### src/rtl/int_sched_pkg.sv
// Shared definitions for the interrupt scheduler: source indices, vector defaults,
// IE bit positions, FSM state encodings and the vector address helper.
package int_sched_pkg;

    typedef enum int {
        SRC_INT0 = 0,
        SRC_T0   = 1,
        SRC_INT1 = 2,
        SRC_T1   = 3,
        SRC_SER  = 4
    } src_id_t;

    localparam int          NUM_SRC_DEF    = 5;
    localparam logic [15:0] VEC_BASE_DEF   = 16'h0003;
    localparam int          VEC_STRIDE_DEF = 8;
    localparam int          IE_EA_BIT      = 7;

    typedef enum logic {
        IDLE = 1'b0,
        PEND = 1'b1
    } sched_state_t;

    // Vector address wraps silently at 16 bits.
    function automatic logic [15:0] vec_addr(input logic [15:0] base,
                                             input int          stride,
                                             input int          idx);
        int sum;
        sum = int'(base) + stride * idx;
        return sum[15:0];
    endfunction

endpackage

### src/rtl/int_sched_prio_enc.sv
// Fixed-priority encoder: any high-level source beats any low-level source,
// and within a level the lowest index wins.
module int_prio_enc
    import int_sched_pkg::*;
#(
    parameter int NUM_SRC = NUM_SRC_DEF,
    parameter int IDX_W   = 3
) (
    input  logic [NUM_SRC-1:0] allowed,
    input  logic [NUM_SRC-1:0] ip,
    output logic [IDX_W-1:0]   winner_idx,
    output logic               winner_lvl,
    output logic               valid
);

    logic [NUM_SRC-1:0] hi_mask;
    logic [NUM_SRC-1:0] sel_mask;

    always_comb begin
        hi_mask    = allowed & ip;
        valid      = |allowed;
        winner_lvl = |hi_mask;
        sel_mask   = winner_lvl ? hi_mask : allowed;
        winner_idx = '0;
        for (int i = NUM_SRC - 1; i >= 0; i--) begin
            if (sel_mask[i]) begin
                winner_idx = IDX_W'(i);
            end
        end
    end

endmodule

### src/rtl/int_sched.sv
// Interrupt scheduler: qualifies requests with IE/IP, arbitrates, hands one vector
// to the CPU and tracks two-level nesting. Define INT_SCHED_HOLDOFF_EN to block
// arbitration for 2 cycles after every RETI.
module int_sched
    import int_sched_pkg::*;
#(
    parameter int          NUM_SRC    = NUM_SRC_DEF,
    parameter logic [15:0] VEC_BASE   = VEC_BASE_DEF,
    parameter int          VEC_STRIDE = VEC_STRIDE_DEF
) (
    input  logic               clk,
    input  logic               reset,
    input  logic [7:0]         ie,
    input  logic [7:0]         ip,
    input  logic [NUM_SRC-1:0] req,
    input  logic               int_ack,
    input  logic               reti,
    output logic               irq,
    output logic [15:0]        vector,
    output logic [NUM_SRC-1:0] clr_flag,
    output logic [1:0]         in_service
);

    localparam int IDX_W = (NUM_SRC > 1) ? $clog2(NUM_SRC) : 1;

    sched_state_t       state, state_nxt;
    logic [NUM_SRC-1:0] elig;
    logic [NUM_SRC-1:0] allowed;
    logic [IDX_W-1:0]   enc_idx;
    logic               enc_lvl;
    logic               enc_valid;
    logic [IDX_W-1:0]   win_idx, win_idx_nxt;
    logic               win_lvl, win_lvl_nxt;
    logic               irq_nxt;
    logic [15:0]        vector_nxt;
    logic [NUM_SRC-1:0] clr_nxt;
    logic [1:0]         svc_reti;
    logic [1:0]         svc_nxt;
    logic               arb_block;
    logic               unused_bits;

    assign unused_bits = ^{ie[IE_EA_BIT-1:NUM_SRC], ip[7:NUM_SRC]};

    assign elig = req & ie[NUM_SRC-1:0] & {NUM_SRC{ie[IE_EA_BIT]}};

    // A running high-level ISR blocks everything; a low-level one admits only high sources.
    always_comb begin
        allowed = '0;
        if (in_service[1]) begin
            allowed = '0;
        end else if (in_service[0]) begin
            allowed = elig & ip[NUM_SRC-1:0];
        end else begin
            allowed = elig;
        end
    end

    int_prio_enc #(
        .NUM_SRC (NUM_SRC),
        .IDX_W   (IDX_W)
    ) u_prio_enc (
        .allowed    (allowed),
        .ip         (ip[NUM_SRC-1:0]),
        .winner_idx (enc_idx),
        .winner_lvl (enc_lvl),
        .valid      (enc_valid)
    );

`ifdef INT_SCHED_HOLDOFF_EN
    logic [1:0] holdoff_cnt;

    always_ff @(posedge clk) begin
        if (!reset) begin
            holdoff_cnt <= 2'd0;
        end else if (reti) begin
            holdoff_cnt <= 2'd2;
        end else if (holdoff_cnt != 2'd0) begin
            holdoff_cnt <= holdoff_cnt - 2'd1;
        end
    end

    assign arb_block = reti | (holdoff_cnt != 2'd0);
`else
    assign arb_block = 1'b0;
`endif

    // RETI retires the innermost (highest) active level before any same-cycle ack lands.
    always_comb begin
        svc_reti = in_service;
        if (reti) begin
            if (in_service[1]) begin
                svc_reti[1] = 1'b0;
            end else begin
                svc_reti[0] = 1'b0;
            end
        end
    end

    always_comb begin
        state_nxt   = state;
        irq_nxt     = irq;
        vector_nxt  = vector;
        win_idx_nxt = win_idx;
        win_lvl_nxt = win_lvl;
        clr_nxt     = '0;
        svc_nxt     = svc_reti;
        case (state)
            IDLE: begin
                if (enc_valid && !arb_block) begin
                    win_idx_nxt = enc_idx;
                    win_lvl_nxt = enc_lvl;
                    vector_nxt  = vec_addr(VEC_BASE, VEC_STRIDE, int'(enc_idx));
                    irq_nxt     = 1'b1;
                    state_nxt   = PEND;
                end
            end
            PEND: begin
                if (int_ack) begin
                    irq_nxt          = 1'b0;
                    svc_nxt[win_lvl] = 1'b1;
                    if (int'(win_idx) != SRC_SER) begin
                        clr_nxt[win_idx] = 1'b1;
                    end
                    state_nxt = IDLE;
                end else if (!elig[win_idx]) begin
                    irq_nxt   = 1'b0;
                    state_nxt = IDLE;
                end
            end
            default: begin
                state_nxt = IDLE;
                irq_nxt   = 1'b0;
            end
        endcase
    end

    always_ff @(posedge clk) begin
        if (!reset) begin
            state      <= IDLE;
            irq        <= 1'b0;
            vector     <= '0;
            win_idx    <= '0;
            win_lvl    <= 1'b0;
            clr_flag   <= '0;
            in_service <= '0;
        end else begin
            state      <= state_nxt;
            irq        <= irq_nxt;
            vector     <= vector_nxt;
            win_idx    <= win_idx_nxt;
            win_lvl    <= win_lvl_nxt;
            clr_flag   <= clr_nxt;
            in_service <= svc_nxt;
        end
    end

endmodule

### config.mk
export PLATFORM = ihp-sg13g2
export DESIGN_NAME = int_sched
export DESIGN_NICKNAME = d
export VERILOG_FILES = /design/src/rtl/int_sched_pkg.sv /design/src/rtl/int_sched_prio_enc.sv /design/src/rtl/int_sched.sv
export SDC_FILE = /design/constraint.sdc
export NUM_CORES = 1
export LEC_CHECK = 0
export BUFFER_PORTS_ARGS = -buffer_cell sg13g2_buf_2
export CORE_AREA = 22 22 85 88
export DETAILED_ROUTE_END_ITERATION = 16
export DIE_AREA = 0 0 107 110
export HOLD_SLACK_MARGIN = 0.03
export PLACE_DENSITY = 0.77
export SKIP_CTS_REPAIR_TIMING = 1
export SYNTH_ARGS = -nofsm -noshare
export SYNTH_HDL_FRONTEND = slang
export SYNTH_HIERARCHICAL = 1
export SYNTH_SLANG_ARGS = --single-unit
### constraint.sdc
create_clock -name clk -period 1.9 [get_ports clk]
set_clock_uncertainty 0.15 [all_clocks]
set_input_delay 0.285 -clock clk [delete_from_list [all_inputs] [get_ports clk]]
set_output_delay 0.285 -clock clk [all_outputs]
set_load 0.005 [all_outputs]
==> key figures, run 1 <==
Status
  – Outcome: finished, final reports clean

Power
  – Leak Pwr: 131 nW
  – Maximum VDD drop: around 2.4 mV
  – PD cells: 299 nW/um^2
  – Comb pwr share: 14.7%
  – Switching Share: 19.3%
  – Total power: 0.600 mW
  – Sequential share of power: 70.4%
  – Clock power frac: 14.9%
  – P_sw: 0.115 mW
  – Pint: just under 0.5 mW

Timing
  – Final hold vios: 0
  – Final Max Slew Viols: 0
  – Max-fanout violation count: 0
  – Final setup vio count: 0
  – Setup TNS: 0 ps
  – Hold WS: roughly 120 ps
  – Max Freq: 0.618 GHz
  – Final worst setup slack: between 200 and 300 ps
  – Tmin final: 1620 ps
  – Worst-case headroom to the max-slew limit: around nine tenths
  – Worst Max-Slew Pin Slew: 252 ps
  – RSZ-0062 raised after global routing: no
  – Final Cycle Share: 85.2%

Finish
  – Share of cells above drive strength 1: 22.9%
  – Inserted Diodes: 0
  – Layout Cells excl Fill: 170
  – Final core utilization: 49.6%
  – Sequential cell area: 686 sq um
  – Fin area: ~2000 sq um
  – # nets final: 197
  – Area of the multi-input gates: 737 sq um
  – Area grow syn2layout: 27.6%
  – Filler cells: 260

Worst hold path
  – Hold Crit Class: input port to register
  – Min-delay src: reset
  – Hold path depth: 3

Critical path
  – Slowest-stage cell, CP: nor3_1
  – Reg2reg path depth: 8
  – CP endpoint kind: register
  – Critical R2R Launch: in_service[1]
  – Critical Path RT: 1810 ps
  – CP delay by family, top: simple AND/OR/NAND/NOR gates
  – CP Buf/Inv Count: 0
  – Worst Setup SP: in_service[1]
  – CP Class: register to register
  – Worst Path Max Fanout: 5
  – Crit path launch type: register
  – Number of cells on the critical path: 8
  – CP max stage delay: around 270 ps
  – Critical path arrival: 1530 ps
  – Worst path cell trace: nand2b_1, nor3_1, nand2_1, nand3_1, nand3_1, nor3_1, nand2_1, a21oi_1

Place
  – Placed Instances: roughly 170
  – Worst slack, placed: 188 ps
  – DP Area: 1980 sq um
  – Port bufs: 32
  – DP HPWL: ~3.2 mm
  – Routability cong.: 0.511

Floorplanning
  – Initial Utilization: between 30% and 40%
  – Die W: 107 microns
  – Die area: 11800 sq um
  – Std-Cell Rows: 17
  – Die H: 110 microns
  – Core box area: between 4000 and 5000 sq um
  – Io pins: 49
  – Tapcells: 0

Clock tree
  – CTS buffer count: 3
  – Htree depth: 1
  – CTS root buf: buf_2
  – CTS clk-pin slew, worst paths: around 80 ps
  – Clock sink count: 14
  – CTS max path bufs: 2
  – Later-pin clock latency in the skew report: roughly 180 ps
  – TritonCTS clock tree: done

Synthesis
  – Gate Count Post-Synth: around 120
  – Avg Cell Area, Syn: 13.2 sq um
  – Synth Register Bits: 14
  – Unique masters post-synth: 23
  – Yosys warning total: 4
  – Register area share after synthesis: 43.7%
  – Syn Std Cell Area: 1570 sq um
  – Most used flip-flop cell after synthesis: dfrbpq_1

Global routing
  – Overall routing resource usage: 4.47%
  – Vias in the first global route: 835
  – Initial antenna violation count: 0
  – Pin count of the biggest net entering global routing: 9
  – Grt total ovfl: 0
  – First-pass GRT wire length: 5.43 mm

Job
  – MaxCap Viol Count: 0

Drt
  – Detailed Route Iter0 Violations: 55
  – Final wirelength: 3.64 mm
  – Vias/cell: roughly 5
  – DRC viols: 0
  – Drt first pass iters: 4
  – Final ANT Viol Nets: 0
  – Routed length per instance: 21.4 microns
  – Via count: between 800 and 900
## sequential cells by signal, summed over array words and instances (netlist names)
signal      count
state           1
win_idx         2
vector          2
irq             1
in_service      2
clr_flag        5
win_lvl         1
## power groups by stage
| stage | Sequential (mW) | Combinational (mW) | Clock (mW) |
|---|---|---|---|
| CTS | 0.421 | 0.0869 | 0.0931 |
| finish | 0.422 | 0.0884 | 0.0893 |
| detailed placement | 0.431 | 0.0863 | 0 |
| floorplan | 0.430 | 0.0527 | 0 |
| global route | 0.422 | 0.101 | 0.100 |
| global placement | 0.430 | 0.0854 | 0 |
## final timing paths
path / to / slack (ps)
max: vector[5] / 280
min: vector[1] / 120
min reg2reg: clr_flag[1] / 160
max reg2reg: vector[5] / 280
## cell usage after synthesis, types with 2 or more instances
cell,number,area share [%]
a21oi_1,9,5.2
a22oi_1,2,1.4
buf_1,12,5.5
dfrbpq_1,14,44
inv_1,6,2.1
inv_2,2,0.92
nand2_1,21,9.7
nand2b_1,4,2.3
nand3_1,7,4.0
nand4_1,2,1.4
nor2_1,4,1.8
nor2b_1,7,4.0
nor3_1,10,5.8
o21ai_1,10,5.8
## cell usage in the layout (no fill, tap or decap), types with 4 or more instances in the layout
cell type / netlist / layout
nand3_1: 7 / 7
nand2b_1: 4 / 4
a21oi_1: 9 / 9
tielo: 1 / 12
o21ai_1: 10 / 10
dfrbpq_1: 14 / 14
inv_1: 6 / 6
nor3_1: 10 / 10
nor2_1: 4 / 4
tiehi: 1 / 14
nor2b_1: 7 / 7
buf_1: 12 / 4
nand2_1: 21 / 21
buf_2: 0 / 35
## area by class of cell
cell class / instances / area share [%]
inverters: 8 / 2.35
flip-flops and latches: 14 / 34.2
clock buffers: 3 / 1.36
multi-input cells: 83 / 36.7
tie cells: 26 / 9.41
repair buffers: 36 / 15.9
## tightest hold or removal path, delay by kind of cell
family                 cells  cell delay [ps]
buffers and inverters      2              110
AOI/OAI and AO/OA          1               40
## cell families after synthesis
group	share of synthesized area (%)
other	0.924
buffers and inverters	8.55
flip-flops	43.7
AO/OA/AOI/OAI	13.3
AND/OR/NAND/NOR	33.6
## routing by layer
| metal | vias up | track usage [%] | part of all wire (%) | wire length, microns |
|---|---|---|---|---|
| Metal5 | - | 0 | 0 | 0 |
| Metal4 | 0 | 0 | 5.0 | 181 |
| Metal3 | 36 | 5.96 | 38 | 1390 |
| Metal2 | 358 | 12.7 | 57 | 2070 |
| Metal1 | 479 | - | - | - |
Note: power is estimated with default switching activity, not from simulation.
==> inputs of run 2 (changes only) <==
- REMOVE_ABC_BUFFERS: default -> 1
==> run 2 against run 1 <==
Effect of this change: wire length fell by 1.5%; core utilization did not move; fmax fell by 2.2%; worst hold slack improved by 3.4 ps; first-iteration DRC count fell by 1.8%; clock-buffer cell count did not move; cell area did not move; largest cell class unchanged; critical path type unchanged; cell count did not move; setup slack got worse by 36 ps.
==> key figures, run 2 (synthesis results as in run 1) <==
Status
  – Outcome: finished, final reports clean

Place
  – DP Area: 1980 sq um
  – Routability cong.: slightly above 0.5
  – Port bufs: 32
  – DP HPWL: 3.10 mm

Critical path
  – CP delay by family, top: simple AND/OR/NAND/NOR gates
  – CP Class: register to register
  – Worst Path Max Fanout: 5
  – CP Buf/Inv Count: 0
  – Slowest-stage cell, CP: nor3_1
  – Worst path cell trace: nand2b_1, nor3_1, a22oi_1, and3_1, a221oi_1, nor2_1, nand2_1, a21oi_1
  – Crit path launch type: register
  – Critical Path RT: 1820 ps
  – CP max stage delay: about 290 ps
  – Critical path arrival: 1580 ps
  – CP endpoint kind: register

Finish
  – Fin area: 2000 sq um
  – # nets final: 197
  – Final core utilization: 49.6%
  – Inserted Diodes: 0
  – Area grow syn2layout: 27.6%
  – Commonest non-fill, non-tap cells in the layout: buf_2, nand2_1, dfrbpq_1, tiehi, tielo
  – Share of cells above drive strength 1: a little under a quarter
  – Sequential cell area: 686 sq um
  – Area of the multi-input gates: 737 sq um
  – Filler cells: 258
  – Largest register FFs: 5
  – Commonest non-fill, non-tap cell in the layout: buf_2
  – Reg with most FFs: clr_flag

Floorplanning
  – Die W: between 100 and 150 microns
  – Die area: 11800 sq um
  – Initial Utilization: 38.9%
  – Core box area: 4040 sq um
  – Std-Cell Rows: 17
  – Tapcells: 0
  – Die H: 110 microns
  – Io pins: 49

Timing
  – Final Cycle Share: slightly below 90%
  – Final hold vios: 0
  – Worst Max-Slew Pin Slew: about 280 ps
  – RSZ-0062 raised after global routing: no
  – Final setup vio count: 0
  – Max-fanout violation count: 0
  – Setup TNS: 0 ps
  – Hold WS: 127 ps
  – Max Freq: between 0.6 and 0.7 GHz
  – Final Max Slew Viols: 0
  – Tmin final: between 1500 and 2000 ps
  – Worst-case headroom to the max-slew limit: 88.9%

Global routing
  – Initial antenna violation count: 0
  – Pin count of the biggest net entering global routing: 9
  – Overall routing resource usage: ~4.3%
  – GR Layer Usage Metal3: 6.94%
  – Vias in the first global route: 848
  – First-pass GRT wire length: 5.41 mm
  – GR Layer Usage Metal2: 10.5%
  – Most used routing layer: Metal2
  – Grt total ovfl: 0
  – Grt Metal4 use: 0%

Drt
  – Drt first pass iters: 4
  – Detailed Route Iter0 Violations: 54
  – DRC viols: 0
  – Final ANT Viol Nets: 0
  – Via count: roughly 890
  – Final wirelength: 3.58 mm
  – Routed length per instance: 21.1 microns
  – Vias/cell: 5.21

Worst hold path
  – Hold Crit Class: input port to register

Power
  – Maximum VDD drop: 3.45 mV
  – Total power: 0.600 mW
  – PD cells: around 300 nW/um^2
  – Leak Pwr: ~130 nW

Clock tree
  – TritonCTS clock tree: done
  – CTS buffer count: 3
  – Later-pin clock latency in the skew report: ~180 ps
  – CTS root buf: buf_2
  – Clock sink count: 14
  – CTS clk-pin slew, worst paths: 80 ps
  – CTS max path bufs: 2
  – Htree depth: 1

Job
  – MaxCap Viol Count: 0
run 2: cell counts in the layout (fill, tap and decap cells not counted):
No cell type changed its count.
run 2: power by group:
group | switching (mW) | internal [mW] | total (mW)
Combinational | 0.0504 | 0.0388 | 0.0892
Clock | 0.0562 | 0.0318 | 0.0881
Sequential | 0.00882 | 0.413 | 0.422
run 2: layer usage:
metal	wire length (microns)	vias to the layer above
Metal3	1590	20
Metal2	1940	389
Metal4	60	0
Metal1	-	476
Metal5	0	-
run 2: cell type report:
| cell class | count | area share (%) |
|---|---|---|
| sequential | 14 | 34.2 |
| inverter | 8 | 2.35 |
| timing repair buffer | 36 | 15.9 |
| multi-input combinational | 83 | 36.7 |
| tie | 26 | 9.41 |
| clock buffer | 3 | 1.36 |
run 2: worst paths after layout:
check           startpoint     endpoint  slack [ps]  cells after the start
min                  reset    vector[1]         130                      3
max reg2reg  in_service[1]   win_idx[0]         250                      8
min reg2reg     win_idx[0]  clr_flag[2]         140                      1
max          in_service[1]   win_idx[0]         250                      8
run 2: tightest hold or removal path, stage by stage:
cell,delay (ps)
buf_2,80
o21ai_1,40
inv_1,30
run 2: metrics by stage:
stage | setup WS, ps | std cells
2_1_floorplan | 431 | 131
3_3_place_gp | 243 | 167
3_5_place_dp | 180 | 167
4_1_cts | 280 | 170
5_1_grt | 63.2 | 170
6_report | 246 | 170
